$ cat config.mk
export PLATFORM = asap7
export DESIGN_NAME = run_scan_ctrl
export DESIGN_NICKNAME = d
export VERILOG_FILES = /design/src/rtl/run_scan_pkg.sv /design/src/rtl/run_tracker.sv /design/src/rtl/run_scan_ctrl.sv
export SDC_FILE = /design/constraint.sdc
export NUM_CORES = 1
export LEC_CHECK = 0
export BUFFER_PORTS_ARGS = -buffer_cell BUFx2_ASAP7_75t_R
export CAP_MARGIN = 20
export CORE_MARGIN = 0.5
export CORE_UTILIZATION = 25
export CORNER = BC
export DETAILED_ROUTE_END_ITERATION = 8
export PLACE_DENSITY = 0.48
export SKIP_LAST_GASP = 1
export SLEW_MARGIN = 40
export SYNTH_ARGS = -nofsm -noshare
export SYNTH_HDL_FRONTEND = slang
export SYNTH_SLANG_ARGS = --single-unit
$ cat constraint.sdc
# times in ps, capacitances in fF
create_clock -name clk -period 234 [get_ports clk]
set_clock_uncertainty 10 [all_clocks]
set_input_delay 23.4 -clock clk [delete_from_list [all_inputs] [get_ports clk]]
set_output_delay 23.4 -clock clk [all_outputs]
set_load 2 [all_outputs]
$ cat src/rtl/run_scan_pkg.sv
// rtl/run_scan_pkg.sv - shared state encoding, width helper and derived widths for the run scanner
package run_scan_pkg;

    typedef enum logic [1:0] {
        IDLE = 2'd0,
        SCAN = 2'd1,
        DONE = 2'd2
    } state_t;

    function automatic int clog2(input int value);
        int r;
        int v;
        r = 0;
        v = value - 1;
        while (v > 0) begin
            r++;
            v = v >> 1;
        end
        return r;
    endfunction

    localparam int DEF_WIDTH   = 16;
    localparam int DEF_RUN_LEN = 4;
    localparam int CNT_W       = clog2(DEF_WIDTH + 1);
    localparam int IDX_W       = clog2(DEF_WIDTH);

endpackage

$ cat src/rtl/run_tracker.sv
// rtl/run_tracker.sv - serial detector flagging each bit that completes a run of RUN_LEN equal bits
module run_tracker
    import run_scan_pkg::*;
#(
    parameter  int RUN_LEN = 4,
    localparam int LEN_W   = clog2(RUN_LEN + 1)
) (
    input  logic clk,
    input  logic aclr,
    input  logic start,
    input  logic bit_in,
    input  logic en,
    output logic hit
);

    logic             prev_bit;
    logic [LEN_W-1:0] run_len;
    logic [LEN_W-1:0] len_next;

    // run_len == 0 marks "no bit seen yet", so the first bit of a word starts a run of 1
    always_comb begin
        len_next = LEN_W'(1);
        if (run_len != '0 && bit_in == prev_bit) begin
            if (run_len == LEN_W'(RUN_LEN))
                len_next = run_len;
            else
                len_next = run_len + LEN_W'(1);
        end
    end

    assign hit = en && (len_next == LEN_W'(RUN_LEN));

    always_ff @(posedge clk or posedge aclr) begin
        if (aclr) begin
            prev_bit <= 1'b0;
            run_len  <= '0;
        end else if (start) begin
            prev_bit <= 1'b0;
            run_len  <= '0;
        end else if (en) begin
            prev_bit <= bit_in;
            run_len  <= len_next;
        end
    end

endmodule

$ cat src/rtl/run_scan_ctrl.sv
// rtl/run_scan_ctrl.sv - word-in/result-out sequencer around run_tracker
// Optional: RUN_SCAN_EARLY_EXIT_EN stops the scan at the first hit.
module run_scan_ctrl
    import run_scan_pkg::*;
#(
    parameter  int WIDTH    = 16,
    parameter  int RUN_LEN  = 4,
    localparam int CNT_BITS = clog2(WIDTH + 1),
    localparam int IDX_BITS = clog2(WIDTH)
) (
    input  logic                clk,
    input  logic                aclr,
    input  logic                in_valid,
    output logic                in_ready,
    input  logic [WIDTH-1:0]    in_data,
    output logic                out_valid,
    input  logic                out_ready,
    output logic [CNT_BITS-1:0] out_count,
    output logic [IDX_BITS-1:0] out_first_idx,
    output logic                out_hit,
    output logic                busy
);

    state_t              state;
    state_t              state_next;
    logic [WIDTH-1:0]    data;
    logic [IDX_BITS-1:0] idx;
    logic                hit;
    logic                last_bit;
    logic                scan_end;
    logic                accept;

    assign last_bit = (idx == IDX_BITS'(WIDTH - 1));
    assign accept   = (state == IDLE) && in_valid;

`ifdef RUN_SCAN_EARLY_EXIT_EN
    assign scan_end = last_bit || hit;
`else
    assign scan_end = last_bit;
`endif

    // aclr gates in_ready so nothing is offered while reset is held
    assign in_ready = (state == IDLE) && !aclr;
    assign busy     = (state == SCAN) || (state == DONE);

    run_tracker #(
        .RUN_LEN (RUN_LEN)
    ) u_tracker (
        .clk    (clk),
        .aclr   (aclr),
        .start  (accept),
        .bit_in (data[idx]),
        .en     (state == SCAN),
        .hit    (hit)
    );

    always_ff @(posedge clk or posedge aclr) begin
        if (aclr)
            state <= IDLE;
        else
            state <= state_next;
    end

    always_comb begin
        state_next = state;
        case (state)
            IDLE:    if (in_valid)  state_next = SCAN;
            SCAN:    if (scan_end)  state_next = DONE;
            DONE:    if (out_ready) state_next = IDLE;
            default: state_next = IDLE;
        endcase
    end

    // out_hit doubles as the "first hit already recorded" flag
    always_ff @(posedge clk or posedge aclr) begin
        if (aclr) begin
            data          <= '0;
            idx           <= '0;
            out_count     <= '0;
            out_first_idx <= '0;
            out_hit       <= 1'b0;
            out_valid     <= 1'b0;
        end else begin
            case (state)
                IDLE: begin
                    if (in_valid) begin
                        data          <= in_data;
                        idx           <= '0;
                        out_count     <= '0;
                        out_first_idx <= '0;
                        out_hit       <= 1'b0;
                    end
                end
                SCAN: begin
                    idx <= idx + IDX_BITS'(1);
                    if (hit) begin
                        out_count <= out_count + CNT_BITS'(1);
                        out_hit   <= 1'b1;
                        if (!out_hit)
                            out_first_idx <= idx;
                    end
                    if (scan_end)
                        out_valid <= 1'b1;
                end
                DONE: begin
                    if (out_ready)
                        out_valid <= 1'b0;
                end
                default: begin
                    out_valid <= 1'b0;
                end
            endcase
        end
    end

endmodule

Yosys cells after proc, flatten, opt, wreduce, memory -nomap -nowiden

Index checks and enable logic that the tools add are counted.

Logic and storage cells: 67
Register bits after elaboration: 37
Bits of input ports: 20
Output and inout bits: 13

$add $sub $neg: 3
Order comparisons: 1
Bitwise gates (word level): 1
Multiplexer cells: 26
Eq/ne operators: 11
Reductions and logical operators: 16

Operators by type and width:

| kind                                                                  | count |
|---|---|
| 4-bit one-hot mux with 2 select lines                                 | 2 |
| 3-bit two-way mux                                                     | 4 |
| 4-bit two-way mux                                                     | 3 |
| 5-bit two-way mux                                                     | 2 |
| 2-bit != test (second input constant)                                 | 5 |
| 5-bit one-hot mux with 2 select lines                                 | 1 |
| 3-bit AND reduction                                                   | 3 |
| 1-bit two-way mux                                                     | 7 |
| 3-bit == test (second input constant)                                 | 2 |
| 2-bit two-way mux                                                     | 3 |
| 2-bit one-hot mux with 3 select lines                                 | 1 |
| 5-bit by 1-bit adder with 5-bit output (second input constant)        | 1 |
| 4-bit by 5-bit < comparator with 1-bit output (second input constant) | 1 |
| 4-bit by 1-bit adder with 4-bit output (second input constant)        | 1 |
| 1-bit binary-select mux with 4-bit select                             | 1 |
| 4-bit == test (second input constant)                                 | 1 |
| 1-bit logical AND                                                     | 4 |
| 2-bit AND reduction                                                   | 2 |
| 4-bit AND reduction                                                   | 1 |
| 2-bit nonzero test                                                    | 2 |
| 3-bit by 1-bit adder with 3-bit output (second input constant)        | 1 |
| 1-bit one-hot mux with 3 select lines                                 | 1 |
| 3-bit nonzero test                                                    | 1 |
| 2-bit by 1-bit == test with 1-bit output (second input constant)      | 1 |
| other kinds (7)                                                       | 7 |

Logic depth before layout (Yosys ltp)

Gate-level depths: netlist of run 1.

Depth in word-level cells: 9
Gate-level depth with buffers: 9
Gate-level depth less buffers: 7

Modules after synthesis

Synthesis of run 1 repeated with hierarchy kept, for this count alone.

Cells, all modules: 196
Area total of the unflattened synthesis: 29.175 sq um

By module, submodules not included:

| module        | area each (sq um) | seq. area each (sq um) | instances | cells an instance |
|---|---|---|---|---|
| run_scan_ctrl | 25.398            | 12.510                 | 1         | 168 |
| run_tracker   | 3.776             | 1.516                  | 1         | 28 |

Worst setup path before layout of run 1

OpenSTA, ideal clock, no wires.

Path kind: reg-to-reg
Start point: register idx[0]
End point: register out_count[1]
Path slack: -15.7 ps
Library setup time: 14.7 ps
Clock period less this slack: 249.7 ps
Arrival: 224.9 ps
Required time: 209.3 ps
Cell stages (with the launch flop): 10
Path buffers: 2
Cell sequence: DFFASRHQNx1 BUFx6f AND2x2 AO21x1 AO22x2 OAI21x1 AND5x2 BUFx6f AND3x2 OA31x2

Cells in the longest elaborated chain, start to end: 9

RTL lines:

| what                                      | line                | RTL |
|---|---|---|
| from (decl)                               | run_scan_ctrl.sv:27 | `logic [IDX_BITS-1:0] idx;` |
| from (signal assigned)                    | run_scan_ctrl.sv:95 | `idx <= idx + IDX_BITS'(1);` |
| 1-bit binary-select mux with 4-bit select | run_scan_ctrl.sv:52 | `.bit_in (data[idx]),` |
| 1-bit two-way mux (not written as such)   | run_scan_ctrl.sv:52 |  |
| 1-bit == test                             | run_tracker.sv:23   | `if (run_len != '0 && bit_in == prev_bit) begin` |
| 1-bit logical AND                         | run_tracker.sv:23   |  |
| 3-bit two-way mux                         | run_tracker.sv:23   |  |
| 3-bit == test                             | run_tracker.sv:31   | `assign hit = en && (len_next == LEN_W'(RUN_LEN));` |
| 1-bit logical AND                         | run_tracker.sv:31   |  |
| 2-bit != test (no line)                   | --                  |  |
| 3-bit AND reduction (no line)             | --                  |  |
| to (signal assigned)                      | run_scan_ctrl.sv:97 | `out_count <= out_count + CNT_BITS'(1);` |
| to (decl)                                 | run_scan_ctrl.sv:18 | `output logic [CNT_BITS-1:0] out_count,` |

No other way between the ends. The select of a mux whose other input is x is not followed.
A chain may end at the register's enable or synchronous reset.

Worst setup path in the final report of run 1

Start point: register idx[0]
End point: register u_tracker.run_len[1]

Cells in the longest elaborated chain, start to end: 7

RTL lines:

| what                                      | line                | RTL |
|---|---|---|
| 1-bit binary-select mux with 4-bit select | run_scan_ctrl.sv:52 |  |
| 1-bit two-way mux (not written as such)   | run_scan_ctrl.sv:52 |  |
| 1-bit == test                             | run_tracker.sv:23   |  |
| 1-bit logical AND                         | run_tracker.sv:23   |  |
| 3-bit two-way mux                         | run_tracker.sv:23   |  |
| 3-bit two-way mux                         | run_tracker.sv:40   | `end else if (en) begin` |
| 3-bit two-way mux                         | run_tracker.sv:37   | `end else if (start) begin` |
| to (signal assigned)                      | run_tracker.sv:42   | `run_len <= len_next;` |
| to (decl)                                 | run_tracker.sv:17   | `logic [LEN_W-1:0] run_len;` |

No other way between the ends. The select of a mux whose other input is x is not followed.

==> results of run 1 <==
-- what timing repair did --
action,4_1_cts,5_1_grt
hold buffers,34,1
hold endpoints to repair,18,1
setup buffers,1,0
gates cloned,1,0
pin swaps,3,0
resized for setup,2,0
endpoints found under the setup margin,13,13
-- sequential cells by signal, summed over array words and instances, names as in the netlist --
| name | count |
|---|---|
| state | 2 |
| out_valid | 1 |
| u_tracker.prev_bit | 1 |
| idx | 4 |
| u_tracker.run_len | 3 |
| out_count | 5 |
| out_first_idx | 4 |
| out_hit | 1 |
| data | 16 |
-- Yosys cell counts --
cell | count | area [um^2]
INVx2 | 1 | 0.0583
NOR2x1 | 5 | 0.437
OA21x2 | 19 | 1.94
AND3x2 | 1 | 0.102
BUFx6f | 3 | 0.437
XOR2x2 | 1 | 0.160
AND4x1 | 4 | 0.408
OA31x2 | 2 | 0.437
OR3x1 | 8 | 0.700
OAI22x1 | 5 | 0.729
AND2x4 | 3 | 0.437
AO32x1 | 2 | 0.233
AO21x1 | 23 | 2.01
AND2x2 | 12 | 1.05
XNOR2x2 | 1 | 0.160
DFFASRHQNx1 | 37 | 14.0
OA211x2 | 1 | 0.117
BUFx5 | 1 | 0.117
AO31x2 | 2 | 0.467
OR2x2 | 2 | 0.175
AO221x1 | 1 | 0.146
AND3x1 | 8 | 0.700
AND5x2 | 1 | 0.292
OR4x1 | 2 | 0.204
AO22x2 | 4 | 0.583
BUFx2 | 6 | 0.437
TIEHIx1 | 1 | 0.0437
AO21x2 | 2 | 0.204
AOI21x1 | 2 | 0.233
BUFx3 | 1 | 0.0875
NAND2x1 | 20 | 1.75
INVx1 | 23 | 1.01
OAI21x1 | 3 | 0.350
-- area by class of cell --
type                    instances  area share, %
tie cells                      37           3.89
clock buffers                   6           1.65
flip-flops and latches         37           33.7
inverters                      24           2.59
clock inverters                 2          0.385
multi-input cells             135           34.6
well taps                      80           5.60
repair buffers                 92           17.5
-- stage by stage --
| step | instance area [um^2] | setup WS [ps] | util (%) | instances | power [mW] |
|---|---|---|---|---|---|
| 3_5_place_dp | 37.8 | -16.3 | 32.1 | 368 | 1.31 |
| 3_3_place_gp | 37.8 | -13.8 | 32.1 | 368 | 1.31 |
| 6_report | 41.6 | -16.7 | 35.3 | 413 | 1.51 |
| 4_1_cts | 41.6 | -15.1 | 35.3 | 412 | 1.52 |
| 5_1_grt | 41.6 | -22.1 | 35.3 | 413 | 1.57 |
| 2_1_floorplan | 31.9 | -12.6 | - | 243 | 1.14 |
-- logic make-up (layout without fill, tap and decap cells) --
family,count (synthesis),count (layout),synth area share [%]
other,1,37,0.145
XOR/XNOR,2,2,1.06
flip-flops,37,37,46.4
buffers and inverters,35,124,7.09
AO/OA/AOI/OAI,66,66,24.6
AND/OR/NAND/NOR,66,67,20.7
-- worst reg2reg max path: cells and delay by family (launching register included) --
family,cells,stage delay [ps]
and+or+nand+nor,3,75
AOI/OAI and AO/OA,4,67
DFF,1,47
buffers and inverters,2,40
-- routing by layer --
metal | up-vias | GRT usage (%)
M6 | 0 | 0
M3 | 73 | 9.81
M7 | - | 0
M5 | 0 | 1.26
M4 | 20 | 1.85
M1 | 919 | -
M2 | 1260 | 12.0
-- layout by cell type, fill, tap and decap left out, drive strengths merged, types with 8 or more instances in the layout --
cell type	Yosys	routed
INV	24	26
OA21	19	19
BUF	11	98
AND3	9	9
TIEHI	1	37
AO21	25	25
DFFASRHQN	37	37
NAND2	20	20
OR3	8	8
AND2	15	15
-- worst max path at each step --
stage / start / endpoint / slack [ps] / cells past startpoint
after detailed placement: idx[0] / out_count[3] / -16 / 8
after CTS: idx[0] / u_tracker.run_len[1] / -15 / 9
final: idx[0] / u_tracker.run_len[1] / -17 / 9
after global routing: idx[0] / u_tracker.run_len[1] / -22 / 9
after global placement: idx[0] / out_count[3] / -14 / 8
after floorplan: idx[0] / out_count[1] / -13 / 9
-- where the power goes --
group | leakage, nW | total, mW | internal, mW | switching, mW
combinational | 16.3 | 0.893 | 0.494 | 0.399
sequential | 4.31 | 0.455 | 0.374 | 0.0814
clock | 0.647 | 0.162 | 0.0753 | 0.0863
==> flow_summary_export.csv, run 1 <==
group,metric,value,unit
run_status,status,"finished with violations",
run_status,failed_checks,"setup timing",
detailed_routing,m2_length,256,um
detailed_routing,routed.top_layer,"M5",
timing,relSlewSlack,74.0,%
floorplan,core,118,um^2
detailed_routing,via_per_inst,5.50,
detailed_routing,firstDrtPassIters,2,
final_layout,layout.area.seq,14.0,um^2
clocking,cts_root_buffer,"BUFx4",
detailed_routing,routed-wl-m4,30,um
clocking,insertion_delay,42,ps
critical_path,cp_top_family,"simple AND/OR/NAND/NOR gates",
clocking,cts_tree,"built",
detailed_routing,num_vias,2272,
floorplan,row_count,40,
detailed_routing,ant_nets,0,
critical_path,rr_startpoint,"idx[0]",
timing,final-setup-viol-count,12,
final_layout,insertedDiodeCount,0,
logic_synthesis,synthDistinctLibCells,33,
critical_path,crit_path_cell_trace,"BUFx6f > AND2x2 > AO21x1 > AO22x2 > OAI21x1 > AND5x2 > BUFx3 > AND3x1 > AO21x2",
detailed_routing,routedWlPerCell,1.41,um
critical_path,timing.rr.end,"u_tracker.run_len[1]",
timing,whs,1.28,ps
final_layout,fillers,582,
clocking,clockBufferDepth,2,
critical_path,slowest_stage,"DFFASRHQNx1",
power_and_ir_drop,vdd_drop_max,11.6,mV
floorplan,die_w,12.0,um
power_and_ir_drop,power.leakage,21.2,nW
floorplan,die-area,144,um^2
logic_synthesis,syn_inst,207,
timing,worst_pin_slew,83.3,ps
clocking,h-tree-depth,2,
detailed_routing,drc_errors,0,
logic_synthesis,synth_warnings,1,
clocking,cts.sinks,37,
final_layout,nets,352,
critical_path,cpPeakStageDelay,47,ps
grt,grt_max_degree,38,
placed_design,gp_congestion,0.535,
timing,worst_slack,-16.7,ps
timing,max_freq,3.99,GHz
final_layout,syn_to_final_growth,37.7,%
detailed_routing,wl_m3,282,um
logic_synthesis,avgSynthCellArea,0.146,um^2
floorplan,die_y,12.0,um
timing,rsz0062_at_grt,"yes",
detailed_routing,wl,582,um
min_path,hold_class,"in2async",
logic_synthesis,synth_area,30.2,um^2
critical_path,endpoint_kind,"flop",
critical_path,critPathMaxFanout,11,
clocking,cts_buffers,5,
timing,tns,-149,ps
critical_path,worstPathBufferInverterCount,2,
final_layout,drive_gt1_share,45.9,%
grt,grt_pass1_wl,961,um
critical_path,cp-start-kind,"flop",
timing,final_hold_viol_count,0,
timing,drv_slew,0,
critical_path,crit_type,"reg2reg",
timing,fin_crit_sh,107,%
critical_path,critPathArrivalTime,270,ps
timing,period_needed,251,ps
floorplan,ioPinCount,33,
flow_run,maxCapViolCount,0,
critical_path,worstPathRequired,253,ps
logic_synthesis,yosys_register_bits,37,
grt,first_global_vias,2090,
critical_path,worst-r2r-setup-slack,-17,ps
placed_design,post-dp-hpwl,419,um
detailed_routing,drt_iter0_markers,42,
clocking,clkTransAtPathRegs,18,ps
logic_synthesis,yosysSeqAreaShare,46.4,%
power_and_ir_drop,power_density,36300,nW/um^2
critical_path,r2r_cells,9,
floorplan,start_util,25.7,%
grt,grt_usage,5.09,%
placed_design,port_buffers,32,
grt,grt_overflow,0,
final_layout,multiInputGateArea,14.4,um^2
Power figures use the tool's default switching activity.
==> inputs of run 2 (changes only) <==
BUFFER_PORTS_ARGS = default   (was -buffer_cell BUFx2_ASAP7_75t_R)
DONT_BUFFER_PORTS = 1   (was default)
PLACE_DENSITY = 0.45   (was 0.48)
==> run 2 against run 1 <==
  * Via count is 0.48% lower
  * Highest routed layer unchanged
  * First-iteration DRC count is 12% higher
  * Sequential power is 2% higher
  * Fmax is 1.5% higher
  * Worst setup slack better by 3.6 ps
  * The flow still finishes with violations (setup timing)
  * Sequential share of layout area is 1.1 points higher
  * Combinational power is 2% higher
  * Worst hold slack better by 1.4 ps
  * Largest power group unchanged
  * Power is 1.0% higher
  * Die area stayed put
  * Clock power is 5% lower
  * Critical endpoint is now out_count[1]
  * Wire length is 6.5% higher
==> flow_summary_export.csv, run 2 (synthesized netlist as in run 1, its figures left out) <==
group,metric,value,unit
grt,m4_usage,1.44,%
floorplan,core,118,um^2
detailed_routing,firstDrtPassIters,4,
critical_path,worstPathRequired,253,ps
floorplan,die_w,12.0,um
floorplan,die_y,12.0,um
floorplan,die-area,144,um^2
grt,grt_overflow,0,
detailed_routing,num_vias,2261,
timing,drv_slew,0,
detailed_routing,via_per_inst,5.67,
final_layout,regMostFlops,"data",
power_and_ir_drop,vdd_drop_max,10.5,mV
timing,final-setup-viol-count,12,
grt,grt_max_degree,38,
clocking,h-tree-depth,2,
detailed_routing,wl_m3,308,um
detailed_routing,wl,620,um
critical_path,endpoint_kind,"flop",
critical_path,cp_top_family,"simple AND/OR/NAND/NOR gates",
final_layout,final_cell_mix,"BUFx2 (54), DFFASRHQNx1 (37), TIEHIx1 (37), INVx1 (23), AO21x1 (23)",
critical_path,cpPeakStageDelay,47,ps
critical_path,cp-start-kind,"flop",
detailed_routing,m2_length,260,um
timing,worst_slack,-13.1,ps
placed_design,placed_cell_area,35.2,um^2
clocking,insertion_delay,42,ps
timing,fin_crit_sh,106,%
placed_design,post-dp-hpwl,406,um
detailed_routing,ant_nets,0,
clocking,clockBufferDepth,2,
placed_design,gp_congestion,0.511,
detailed_routing,routedWlPerCell,1.55,um
timing,relSlewSlack,72.2,%
final_layout,largest_reg_flops,16,
grt,grt_use_m3,11.1,%
final_layout,syn_to_final_growth,33.5,%
grt,grt_util_m2,12.6,%
grt,grt_usage,5.38,%
critical_path,slowest_stage,"DFFASRHQNx1",
timing,max_freq,4.05,GHz
critical_path,crit_path_cell_trace,"BUFx6f > AND2x2 > AO21x1 > AO22x2 > OR4x1 > AND5x2 > AOI21x1 > OA31x2",
floorplan,ioPinCount,33,
critical_path,startpoint,"idx[0]",
timing,final_hold_viol_count,0,
run_status,failed_checks,"setup timing",
grt,grt_pass1_wl,1.02,mm
clocking,cts_tree,"built",
detailed_routing,drt_iter0_markers,47,
min_path,hold_class,"in2reg",
final_layout,drive_gt1_share,43.3,%
final_layout,layout.area.seq,14.0,um^2
floorplan,row_count,40,
critical_path,critPathMaxFanout,10,
final_layout,multiInputGateArea,14.2,um^2
timing,period_needed,247,ps
grt,busiest_layer,"M2",
power_and_ir_drop,power_density,37800,nW/um^2
critical_path,crit_type,"reg2reg",
flow_run,maxCapViolCount,0,
critical_path,rr_startpoint,"idx[0]",
final_layout,finalInstanceArea,40.4,um^2
placed_design,pre_cts_ws,-20.9,ps
clocking,cts_root_buffer,"BUFx4",
run_status,status,"finished with violations",
timing,worst_pin_slew,89.0,ps
power_and_ir_drop,power.leakage,20.4,nW
clocking,clkTransAtPathRegs,17,ps
grt,first_global_vias,2157,
placed_design,port_buffers,0,
detailed_routing,drc_errors,0,
final_layout,nets,339,
final_layout,insertedDiodeCount,0,
clocking,cts.sinks,37,
min_path,worstHoldStart,"out_ready",
final_layout,largest_registers,"data x16, out_count x5",
final_layout,layout_commonest_cell,"BUFx2",
final_layout,fillers,575,
floorplan,start_util,25.7,%
detailed_routing,routed-wl-m4,41,um
critical_path,worstPathBufferInverterCount,1,
critical_path,critPathArrivalTime,266,ps
timing,rsz0062_at_grt,"yes",
clocking,cts_buffers,5,
[run 2: changes by cell type in the layout (fill, tap and decap cells not counted)]
| cell | before | now |
|---|---|---|
| AND5x1 | 0 | 1 |
| AND5x2 | 2 | 1 |
| BUFx2 | 67 | 54 |
| BUFx3 | 21 | 22 |
| BUFx6f | 4 | 3 |
| INVx2 | 0 | 1 |
| INVx3 | 2 | 0 |
[run 2: worst reg2reg max path, delay by kind of cell, from the launching register on]
family                 cells  stage delay, ps
buffers and inverters      1              20
AND/OR/NAND/NOR            3              79
flip-flops                 1              47
AO/OA/AOI/OAI              4              79
[run 2: what timing repair did]
action,CTS,global route
endpoints found under the setup margin,12,13
gates resized for setup,0,0
pin swaps,5,0
hold buffers,53,1
hold endpoints to repair,55,1
cloned,1,0
setup buffers,3,0
[run 2: per-layer routing]
metal / share of wire (%) / vias up
M7: 0 / -
M5: 1.6 / 0
M6: 0 / 0
M4: 6.6 / 18
M3: 50 / 94
M1: - / 892
M2: 42 / 1257
[run 2: layout make-up]
class	instances	area share, %
flip-flops and latches	37	34.8
repair buffers	79	15.6
inverters	24	2.64
tie cells	37	4.01
well taps	80	5.78
multi-input cells	135	35.3
clock buffers	6	1.70
clock inverters	1	0.217
[run 2: metrics by stage]
step | power (mW) | hold WS, ps | util (%) | instances | TNS (ps)
floorplan | 1.14 | 18.3 | - | 243 | -51.8
global placement | 1.25 | 18.3 | 29.9 | 334 | -76.5
detailed placement | 1.25 | 18.4 | 29.9 | 334 | -95.2
CTS | 1.53 | 0.424 | 34.2 | 398 | -113
global route | 1.58 | 1.98 | 34.3 | 399 | -200
finish | 1.52 | 2.70 | 34.3 | 399 | -115
[run 2: path summary, 6_finish.rpt]
kind	depth (start not counted)	slack [ps]	endpoint
setup / recovery	8	-13	out_count[1]
min in group asynchronous	3	4	out_valid
max in group asynchronous	3	187	idx[2]
hold reg to reg	1	29	out_first_idx[2]
hold / removal	4	3	out_valid
setup reg to reg	8	-13	out_count[1]
[run 2: power by group]
group / leakage (nW) / switching, mW / internal [mW]
Sequential: 4.31 / 0.0888 / 0.374
Clock: 0.598 / 0.0807 / 0.0731
Combinational: 15.5 / 0.400 / 0.508
Total: 20.4 / 0.569 / 0.956
